==> config.mk <==
export PLATFORM = ihp-sg13g2
export DESIGN_NAME = sram_port_arbiter
export DESIGN_NICKNAME = d
export VERILOG_FILES = /design/src/rtl/sram_port_arbiter.sv
export SDC_FILE = /design/constraint.sdc
export NUM_CORES = 1
export LEC_CHECK = 0
export ABC_AREA = 1
export BUFFER_PORTS_ARGS = -buffer_cell sg13g2_buf_2
export CORE_MARGIN = 22
export CORE_UTILIZATION = 37
export DETAILED_ROUTE_END_ITERATION = 12
export PLACE_DENSITY_LB_ADDON = 0.15
export SETUP_SLACK_MARGIN = 0.1
export SLEW_MARGIN = 0
export SYNTH_ARGS = -nofsm -noshare
export SYNTH_HDL_FRONTEND = slang
export SYNTH_SLANG_ARGS = --single-unit
==> constraint.sdc <==
create_clock -name clk_i -period 1.4 [get_ports clk_i]
set_input_delay 0.14 -clock clk_i [delete_from_list [all_inputs] [get_ports clk_i]]
set_output_delay 0.14 -clock clk_i [all_outputs]
set_load 0.005 [all_outputs]
==> src/rtl/sram_port_arbiter.sv <==
// ============================================================================
// Module   : sram_port_arbiter
// Brief    : Round-robin arbiter sharing one single-port SRAM between several
//            mem-style requesters, with a built-in array clear sequencer.
// Revision : 1.0
// ============================================================================
`default_nettype none

module sram_port_arbiter #(
    parameter int NUM_PORTS      = 2,
    parameter int NUM_WORDS      = 8192,
    parameter int DATA_WIDTH     = 64,
    parameter int ADDR_WIDTH     = $clog2(NUM_WORDS),
    parameter int CLEAR_ON_RESET = 1
) (
    input  logic                             clk_i,
    input  logic                             rst_i,
    input  logic                             clear_i,
    output logic                             clear_busy_o,
    input  logic [NUM_PORTS-1:0]             req_i,
    output logic [NUM_PORTS-1:0]             gnt_o,
    input  logic [NUM_PORTS-1:0]             we_i,
    input  logic [NUM_PORTS*ADDR_WIDTH-1:0]  addr_i,
    input  logic [NUM_PORTS*DATA_WIDTH-1:0]  wdata_i,
    input  logic [NUM_PORTS*DATA_WIDTH/8-1:0] be_i,
    output logic [NUM_PORTS-1:0]             rvalid_o,
    output logic [NUM_PORTS*DATA_WIDTH-1:0]  rdata_o,
    output logic                             sram_req_o,
    output logic                             sram_we_o,
    output logic [ADDR_WIDTH-1:0]            sram_addr_o,
    output logic [DATA_WIDTH-1:0]            sram_wdata_o,
    output logic [DATA_WIDTH/8-1:0]          sram_be_o,
    input  logic [DATA_WIDTH-1:0]            sram_rdata_i
);

    localparam int c_be_width  = DATA_WIDTH / 8;
    localparam int c_ptr_width = $clog2(NUM_PORTS);

    localparam logic [0:0] c_st_clear = 1'b0;
    localparam logic [0:0] c_st_serve = 1'b1;

    localparam logic [ADDR_WIDTH-1:0]  c_last_addr = ADDR_WIDTH'(NUM_WORDS - 1);
    localparam logic [c_ptr_width-1:0] c_ptr_init  = c_ptr_width'(NUM_PORTS - 1);

    logic [0:0]             r_state;
    logic [ADDR_WIDTH-1:0]  r_cnt;
    logic [c_ptr_width-1:0] r_ptr;
    logic                   r_valid;
    logic [c_ptr_width-1:0] r_id;

    logic                   w_any;
    logic                   w_grant;
    logic [c_ptr_width-1:0] w_winner;

    function automatic logic [c_ptr_width-1:0] f_wrap(input logic [c_ptr_width-1:0] p,
                                                      input int k);
        int s;
        s = (int'(p) + k) % NUM_PORTS;
        return c_ptr_width'(s);
    endfunction

    // Scan from lowest priority to highest so the highest-priority requester wins last.
    always_comb begin
        w_any    = 1'b0;
        w_winner = '0;
        for (int k = NUM_PORTS; k >= 1; k--) begin
            if (req_i[f_wrap(r_ptr, k)]) begin
                w_any    = 1'b1;
                w_winner = f_wrap(r_ptr, k);
            end
        end
    end

    assign w_grant      = (r_state == c_st_serve) && w_any;
    assign gnt_o        = w_grant ? (NUM_PORTS'(1) << w_winner) : '0;
    assign clear_busy_o = (r_state == c_st_clear);

    always_comb begin
        if (r_state == c_st_clear) begin
            sram_req_o   = 1'b1;
            sram_we_o    = 1'b1;
            sram_addr_o  = r_cnt;
            sram_wdata_o = '0;
            sram_be_o    = '1;
        end else begin
            // With no request the winner index stays 0, so port 0 drives the bus.
            sram_req_o   = w_any;
            sram_we_o    = we_i[w_winner];
            sram_addr_o  = addr_i[int'(w_winner)*ADDR_WIDTH +: ADDR_WIDTH];
            sram_wdata_o = wdata_i[int'(w_winner)*DATA_WIDTH +: DATA_WIDTH];
            sram_be_o    = be_i[int'(w_winner)*c_be_width +: c_be_width];
        end
    end

    always_ff @(posedge clk_i or posedge rst_i) begin
        if (rst_i) begin
            r_state <= (CLEAR_ON_RESET != 0) ? c_st_clear : c_st_serve;
            r_cnt   <= '0;
            r_ptr   <= c_ptr_init;
            r_valid <= 1'b0;
            r_id    <= '0;
        end else begin
            r_valid <= w_grant;
            if (w_grant) begin
                r_id  <= w_winner;
                r_ptr <= w_winner;
            end
            case (r_state)
                c_st_clear: begin
                    if (r_cnt == c_last_addr) begin
                        r_cnt   <= '0;
                        r_state <= c_st_serve;
                    end else begin
                        r_cnt <= r_cnt + ADDR_WIDTH'(1);
                    end
                end
                default: begin
                    if (clear_i) begin
                        r_state <= c_st_clear;
                    end
                end
            endcase
        end
    end

    assign rvalid_o = r_valid ? (NUM_PORTS'(1) << r_id) : '0;

    always_comb begin
        rdata_o = '0;
        if (r_valid) begin
            rdata_o[int'(r_id)*DATA_WIDTH +: DATA_WIDTH] = sram_rdata_i;
        end
    end

endmodule

`default_nettype wire

==> metrics.txt, run 1 <==
I/O pins 461; outcome completed; final hold violation count 0; Max Cap Viol 0; Area after DPL 9620 µm²; HP Class input port to register; most common flop cell mapped by yosys dfrbpq_1; DP Worst Slack 0.118 ns; DR WL Metal4 1.14 mm; clock sink count 17; Initial Util a little under two fifths; first-pass GRT wire length approximately 40 mm; Final GP Congestion approximately 0.73; wire length per cell 27.5 µm; ANT nets after route 0; Mapped Nets 826; wire length on Metal2 approximately 15 mm; # fillers about 840; placed insts between 1000 and 1500; Max Slew Vio Count 0; worst slew pin tran 0.255 ns; Area Overhead vs Synth 89.8%; top cells by area, synth nor2_1, inv_1, dfrbpq_1, a21oi_1, o21ai_1; Core Box Area 13800 µm²; GRT Overall Usage 14.3%; Synth top area share a little under a fifth; initial antenna violation count 0; Critical Path AT 1.09 ns; Final min period 1.23 ns; Slew HR 89.8%; Yosys warnings 1; CTS tree built; Initial DRC Count 280; Worst Hold Margin 0.150 ns; setup TNS 0 ns; most frequent cells in the layout buf_2, inv_1, nor2_1; Tapcell Cnt 0; largest net degree at the start of global routing 9; kind of critical path register to output pin; Yosys top cell by area nor2_1; critical path startpoint category register; finished layout cell area 9850 µm²; area occupied by registers ~830 µm²; drc violations 0; clock tree buffer depth 2; max-fanout violation count 0; f_max 815 MHz; Final #Nets 1333; routed vias 5333; detailed-route wire length 30.1 mm; multi-input logic area 3110 µm²; unrepaired setup endpoints after global routing yes; final std cells w/o fill 1093; critical path capture point type output pin; Distinct cells, synth 21; gr ovfl total 0; detailed placement HPWL approximately 27 mm; port bufs 460; Die ar. roughly 26000 µm²; Peak supply drop 6.50 mV; CP Data Required Time 1.26 ns; Ant. Diodes 0; clock skew between 0.002 and 0.0025 ns; cell area after synthesis 5190 µm²; Seq/Total Area, Yosys 16.0%; P per Cell Area 188 nW/µm²; Metal3 wire len around 14 mm; Tot Pwr 1.85 mW; commonest non-fill, non-tap cell in the layout buf_2; CTS Hold Bufs 0; number of synthesized register bits 17; iteration count of the initial detailed-routing pass 4; Site Rows 31; Via density 4.88; Die Span X between 150 and 200 µm; share of cells above drive strength 1 between 40% and 50%; vias in the first global route 4929; leak pwr 304 nW; clk root buf buf_4; final setup vio count 0; Worst-Skew Late Latency 0.18 ns; post-layout util 71.2%; Reg clk slew, reported paths ~0.04 ns; H-tree depth reported by CTS 2; Post-Synthesis Cells 585; crit-path max FO 8; syn_area_per_cell 8.87 µm²; cts bufs inserted 5; Tcrit/Tclk final 87.7%; die span in y between 150 and 200 µm; worst setup margin 0.172 ns
## sequential cells by signal, summed over array words and instances, names as in the netlist
name,cells
r_id,1
r_valid,1
r_cnt,13
r_ptr,1
r_state,1
## cell type report
class	instances	share of cell area (%)
timing repair buffer	545	50.0
multi-input combinational	361	31.6
inverter	162	9.02
sequential	17	8.45
clock buffer	5	0.737
clock inverter	3	0.166
## synth_stat cells, drive strengths merged, types with 5 or more instances
| cell type | instances |
|---|---|
| inv | 162 |
| nor2 | 133 |
| a21oi | 88 |
| o21ai | 81 |
| buf | 45 |
| nand2 | 19 |
| dfrbpq | 17 |
| xnor2 | 10 |
| a22oi | 9 |
| nand3 | 5 |
| nor3 | 5 |
## where the power goes
group	internal (mW)	switching, mW
Combinational	0.396	0.325
Sequential	0.815	0.0679
Clock	0.137	0.113
Total	1.35	0.506
## what timing repair did
item | in CTS | in global routing
resized for setup | 3 | 40
setup buffers | 3 | 0
endpoints found under the setup margin | 74 | 126
cloned | 0 | 0
pin swaps | 1 | 0
## final timing paths
| path | slack [ns] | start | cells after the start | endpoint |
|---|---|---|---|---|
| max in group asynchronous | 0.82 | rst_i | 3 | r_cnt[12]$_DFFE_PP0N_ |
| setup reg to reg | 0.28 | r_cnt[0]$_DFFE_PP0N_ | 6 | r_cnt[11]$_DFFE_PP0N_ |
| hold reg to reg | 0.31 | r_cnt[5]$_DFFE_PP0N_ | 1 | r_cnt[5]$_DFFE_PP0N_ |
| hold / removal | 0.15 | clear_i | 3 | r_state$_DFF_PP0_ |
| setup / recovery | 0.17 | r_ptr$_DFFE_PP1P_ | 7 | sram_wdata_o[18] |
| min in group asynchronous | 0.33 | rst_i | 2 | r_cnt[1]$_DFFE_PP0N_ |
## cell families (layout without fill, tap and decap cells)
| kind of cell | after synthesis | after routing | share of synthesized area [%] |
|---|---|---|---|
| AOI/OAI and AO/OA | 180 | 180 | 31.9 |
| buffers and inverters | 207 | 715 | 24.2 |
| DFF | 17 | 17 | 16.0 |
| and+or+nand+nor | 171 | 171 | 25.1 |
| xor gates and xnor gates | 10 | 10 | 2.80 |
## critical path, stage by stage (launching register included)
cell and delay [ns]:
dfrbpq_1 0.18, o21ai_1 0.12, buf_2 0.12, buf_4 0.12
buf_4 0.12, buf_1 0.08, a21oi_1 0.06, buf_2 0.09
## layer usage
| layer | global-route usage, % | up-vias | part of all wire [%] |
|---|---|---|---|
| Metal1 | - | 2791 | - |
| Metal2 | 34.6 | 2388 | 50 |
| Metal3 | 23.8 | 154 | 47 |
| Metal4 | 0.139 | 0 | 3.8 |
| Metal5 | 0 | - | 0 |
Note: power is estimated with default switching activity, not from simulation.
==> run 2, diff against run 1 <==
- CORE_UTILIZATION: 37 -> 35
- CTS_CLUSTER_DIAMETER: unset -> 100
==> metrics.txt, run 2 (same netlist as run 1, synthesis figures left out) <==
DP Worst Slack 0.168 ns (+0.0492 ns); largest register by flop count r_cnt; crit path to sram_wdata_o[44]; CP Data Required Time 1.26 ns (about the same); iteration count of the initial detailed-routing pass 4 (unchanged); Via density 4.83 (-1.1%); critical path's top delay family buffers and inverters; Area Overhead vs Synth 90.0%; clk root buf buf_4; max FFs per register 13 (unchanged); R2R Path Start r_cnt[0]$_DFFE_PP0N_; worst slew pin tran 0.238 ns (-0.0169 ns); f_max 783 MHz (-3.9%); final setup vio count 0 (unchanged); Tapcell Cnt 0 (unchanged); wire length on Metal2 14.1 mm (-5.3%); Critical Path AT 1.14 ns (+0.05 ns); Worst path depth 7 (unchanged); length in cells of the worst reg-to-reg path 6 (unchanged); Die Span X 166 µm (+2.1%); largest net degree at the start of global routing 9 (unchanged); Ant. Diodes 0 (unchanged); Worst-Skew Late Latency 0.19 ns (about the same); CP max stage delay 0.19 ns (about the same); share of cells above drive strength 1 47.0% (-0.55 points); worst setup margin 0.122 ns (-0.0501 ns); unrepaired setup endpoints after global routing yes; clock tree buffer depth 2 (unchanged); Tot Pwr 1.87 mW (+0.84%); P per Cell Area 190 nW/µm² (+0.71%); I/O pins 461 (unchanged); final hold violation count 0 (unchanged); vias in the first global route 4906 (-0.47%); initial antenna violation count 0 (unchanged); Peak supply drop 8.91 mV (+37%); routed vias 5265 (-1.3%); Site Rows 32 (+3.2%); Final #Nets 1331 (-0.15%); HP Class input port to register; critical path cell sequence o21ai_1, buf_4, buf_4, buf_4, o21ai_1, a21oi_1, buf_2; Max Slew Vio Count 0 (unchanged); leak pwr 358 nW (+18%); setup TNS 0 ns (unchanged); Die ar. 27500 µm² (+4.2%); Final GP Congestion 0.718 (-1.4%); first-pass GRT wire length 40.7 mm (+1.0%); Core Box Area 14700 µm² (+6.2%); port bufs 460 (unchanged); CTS tree built; max-fanout violation count 0 (unchanged); CTS Hold Bufs 0 (unchanged); Crit-path slowest cell dfrbpq_1; GRT Overall Usage 13.7% (-0.57 points); critical path startpoint category register; detailed-route wire length 29.9 mm (-0.72%); commonest non-fill, non-tap cell in the layout buf_2; Initial Util 35.3% (-2.2 points); critical path launch point r_ptr$_DFFE_PP1P_; detailed placement HPWL 27.2 mm (-1.0%); critical path capture point type output pin; Max Cap Viol 0 (unchanged); cts bufs inserted 5 (unchanged); clock sink count 17 (unchanged); Metal3 wire len 14.5 mm (+3.2%); most frequent cells in the layout buf_2, inv_1, nor2_1; crit-path max FO 8 (unchanged); clock skew 0.00407 ns (+0.00159 ns); outcome completed; ANT nets after route 0 (unchanged); kind of critical path register to output pin; FF-to-FF End r_cnt[12]$_DFFE_PP0N_; drc violations 0 (unchanged); H-tree depth reported by CTS 2 (unchanged); Initial DRC Count 282 (+0.71%); Worst R2R Setup Slack 0.32 ns (+0.04 ns); gr ovfl total 0 (unchanged); wire length per cell 27.4 µm (-0.54%); Final min period 1.28 ns (+0.0501 ns); Reg clk slew, reported paths 0.04 ns (about the same); Slew HR 90.5% (+0.68 points); die span in y 166 µm (+2.1%); Tcrit/Tclk final 91.3% (+3.6 points); Crit path top cell by count buf_4; buffers plus inverters on the worst setup path 4 (-1); DR WL Metal4 1.27 mm (+11%)
[run 2: cell types whose count changed in the layout (fill, tap and decap cells not counted), sizes merged]
| cell | before | now |
|---|---|---|
| buf | 550 | 548 |
[run 2: repair_timing]
item	in CTS	in global routing
resized for setup	13	35
pin swaps	0	1
setup endpoints to repair	70	108
setup buffers	1	0
[run 2: where the power goes]
group	internal, mW	switching [mW]
Combinational	0.399	0.333
Sequential	0.814	0.0649
Clock	0.138	0.121
Total	1.35	0.518
[run 2: metal layers]
| metal | vias to the layer above | share of wire, % | global-route usage [%] |
|---|---|---|---|
| Metal3 | 135 | 48 | 23.8 |
| Metal2 | 2339 | 47 | 31.3 |
| Metal1 | 2791 | - | - |
| Metal5 | - | 0 | 0 |
| Metal4 | 0 | 4.2 | 0.603 |
[run 2: layout make-up]
| class | count | area (µm²) |
|---|---|---|
| Timing Repair Buffer | 543 | 4950 |
| Fill cell | 896 | 4820 |
| Multi-Input combinational cell | 361 | 3110 |
| Inverter | 162 | 885 |
| Sequential cell | 17 | 833 |
| Clock buffer | 5 | 72.6 |
| Clock inverter | 3 | 16.3 |
[run 2: through the flow]
stage	hold WS [ns]	area [µm²]	util (%)	instances
detailed placement	0.295	9610	65.4	1082
global placement	0.294	9610	65.4	1082
floorplan	0.268	5190	-	585
CTS	0.145	9750	66.3	1091
global route	0.151	9860	67.2	1091
finish	0.152	9860	67.2	1091
[run 2: how the worst min path moves through the flow]
| stage | depth (start not counted) | from | end |
|---|---|---|---|
| after detailed placement | 2 | r_cnt[12]$_DFFE_PP0N_ | r_cnt[12]$_DFFE_PP0N_ |
| after global routing | 3 | clear_i | r_state$_DFF_PP0_ |
| after floorplan | 2 | clear_i | r_state$_DFF_PP0_ |
| after global placement | 1 | r_cnt[5]$_DFFE_PP0N_ | r_cnt[5]$_DFFE_PP0N_ |
| after CTS | 3 | clear_i | r_state$_DFF_PP0_ |
| final | 3 | clear_i | r_state$_DFF_PP0_ |
[run 2: worst register-to-register path, stage by stage (launching register included)]
cell and delay (ns):
dfrbpq_1 0.24, nand2_2 0.08, inv_2 0.04, nand4_1 0.22
nor3_2 0.18, nand4_1 0.14, nand2_1 0.06
==> run 3, diff against run 2 <==
- CORE_MARGIN: 22 -> 20
==> metrics.txt, run 3 (same netlist as run 1, synthesis figures left out) <==
Max Slew Vio Count 0 (unchanged); Initial DRC Count 238 (-16%); routed vias 5395 (+2.5%); Site Rows 31 (-3.1%); FF-to-FF End r_cnt[11]$_DFFE_PP0N_; critical path launch point r_ptr$_DFFE_PP1P_; CTS tree built; largest net degree at the start of global routing 9 (unchanged); Max Cap Viol 0 (unchanged); Worst Hold Margin 0.138 ns (-0.0138 ns); Die ar. 26200 µm² (-4.8%); Reg clk slew, reported paths 0.04 ns (about the same); cts bufs inserted 5 (unchanged); most frequent cells in the layout buf_2, inv_1, nor2_1; setup TNS 0 ns (unchanged); Slew HR 90.4% (-0.095 points); Area after DPL 9630 µm² (+0.15%); Die Span X 162 µm (-2.4%); gr ovfl total 0 (unchanged); die span in y 162 µm (-2.4%); outcome completed; P per Cell Area 190 nW/µm² (+0.42%); # fillers 811 (-9.5%); Tcrit/Tclk final 90.4% (-0.91 points); ANT nets after route 0 (unchanged); Peak supply drop 6.62 mV (-26%); Initial Util 36.5% (+1.1 points); drc violations 0 (unchanged); commonest non-fill, non-tap cell in the layout buf_2; Area Overhead vs Synth 93.4%; Critical Path AT 1.13 ns (about the same); max FFs per register 13 (unchanged); detailed placement HPWL 26.8 mm (-1.5%); finished layout cell area 10000 µm² (+1.8%); vias in the first global route 4973 (+1.4%); initial antenna violation count 0 (unchanged); crit path to sram_wdata_o[34]; largest register by flop count r_cnt; crit-path max FO 8 (unchanged); R2R Path Start r_cnt[0]$_DFFE_PP0N_; final hold violation count 0 (unchanged); share of cells above drive strength 1 47.3% (+0.27 points); leak pwr 332 nW (-7.2%); detailed-route wire length 29.5 mm (-1.2%); CP Data Required Time 1.26 ns (about the same); Worst-Skew Late Latency 0.18 ns (about the same); Worst R2R Setup Slack 0.31 ns (about the same); clock skew 0.00253 ns (-0.00154 ns); clock tree buffer depth 2 (unchanged); Core Box Area 14200 µm² (-3.1%); Final #Nets 1329 (-0.15%); f_max 790 MHz (+1.0%); Via density 4.95 (+2.7%); Ant. Diodes 0 (unchanged); Tot Pwr 1.91 mW (+2.2%); I/O pins 461 (unchanged); clk root buf buf_4; post-layout util 70.5% (+3.4 points); critical path capture point type output pin; HP Class input port to register; kind of critical path register to output pin; Final min period 1.27 ns (-0.0127 ns); worst slew pin tran 0.241 ns (+0.00238 ns); H-tree depth reported by CTS 2 (unchanged); iteration count of the initial detailed-routing pass 4 (unchanged); max-fanout violation count 0 (unchanged); critical path startpoint category register; Tapcell Cnt 0 (unchanged); final setup vio count 0 (unchanged); clock sink count 17 (unchanged); port bufs 460 (unchanged); GRT Overall Usage 14.1% (+0.32 points); Final GP Congestion 0.712 (-0.86%); length in cells of the worst reg-to-reg path 6 (unchanged); wire length per cell 27.1 µm (-0.99%); unrepaired setup endpoints after global routing yes; first-pass GRT wire length 39.7 mm (-2.4%)
run 3: changes by cell type in the layout (fill, tap and decap cells not counted), moves of 2 or more:
cell / previous run / this run
buf_8: 2 / 19
buf_4: 18 / 7
buf_2: 485 / 479
buf_1: 43 / 41
run 3: where the power goes:
| part | internal [mW] | switching (mW) |
|---|---|---|
| clock | 0.137 | 0.114 |
| sequential | 0.816 | 0.0655 |
| combinational | 0.447 | 0.330 |
run 3: repair_timing:
action / 4_1_cts / 5_1_grt
setup endpoints to repair: 37 / 120
resized for setup: 13 / 40
setup buffers: 3 / 0
hold buffers: 0 / 0
pin swaps: 1 / 2
run 3: worst min-delay path by stage:
stage                         start                    to  slack, ns  depth (start not counted)
4_1_cts                     clear_i     r_state$_DFF_PP0_       0.13                          3
3_3_place_gp   r_cnt[2]$_DFFE_PP0N_  r_cnt[2]$_DFFE_PP0N_       0.29                          1
3_5_place_dp   r_cnt[2]$_DFFE_PP0N_  r_cnt[2]$_DFFE_PP0N_       0.29                          1
5_1_grt                     clear_i     r_state$_DFF_PP0_       0.13                          3
6_report                    clear_i     r_state$_DFF_PP0_       0.14                          3
2_1_floorplan               clear_i     r_state$_DFF_PP0_       0.27                          2
run 3: critical path, cell delays in order (launching register included):
cell and delay, ns:
dfrbpq_2 0.19, o21ai_1 0.12, buf_4 0.14, buf_8 0.09
buf_8 0.09, buf_8 0.08, o21ai_1 0.05, a21oi_1 0.08
buf_2 0.11
run 3: layout make-up:
class                   count  area, µm²  area share, %
clock buffers               5       72.6          0.723
clock inverters             3       16.3          0.163
inverters                 162        887           8.84
multi-input cells         361       3110           31.0
flip-flops and latches     17        835           8.31
repair buffers            541       5120           51.0
run 3: layer usage:
| metal | share of wire [%] | up-vias | wire length [µm] | global-route usage, % |
|---|---|---|---|---|
| Metal3 | 46 | 146 | 13600 | 23.5 |
| Metal1 | - | 2786 | - | - |
| Metal5 | 0 | - | 0 | 0 |
| Metal4 | 3.7 | 0 | 1080 | 0.0699 |
| Metal2 | 50 | 2463 | 14900 | 33.8 |
run 3: per-stage QoR:
step / setup WS (ns) / cells
floorplan: 0.476 / 585
global placement: 0.227 / 1077
detailed placement: 0.100 / 1078
CTS: 0.0809 / 1089
global route: 0.0355 / 1089
finish: 0.135 / 1089
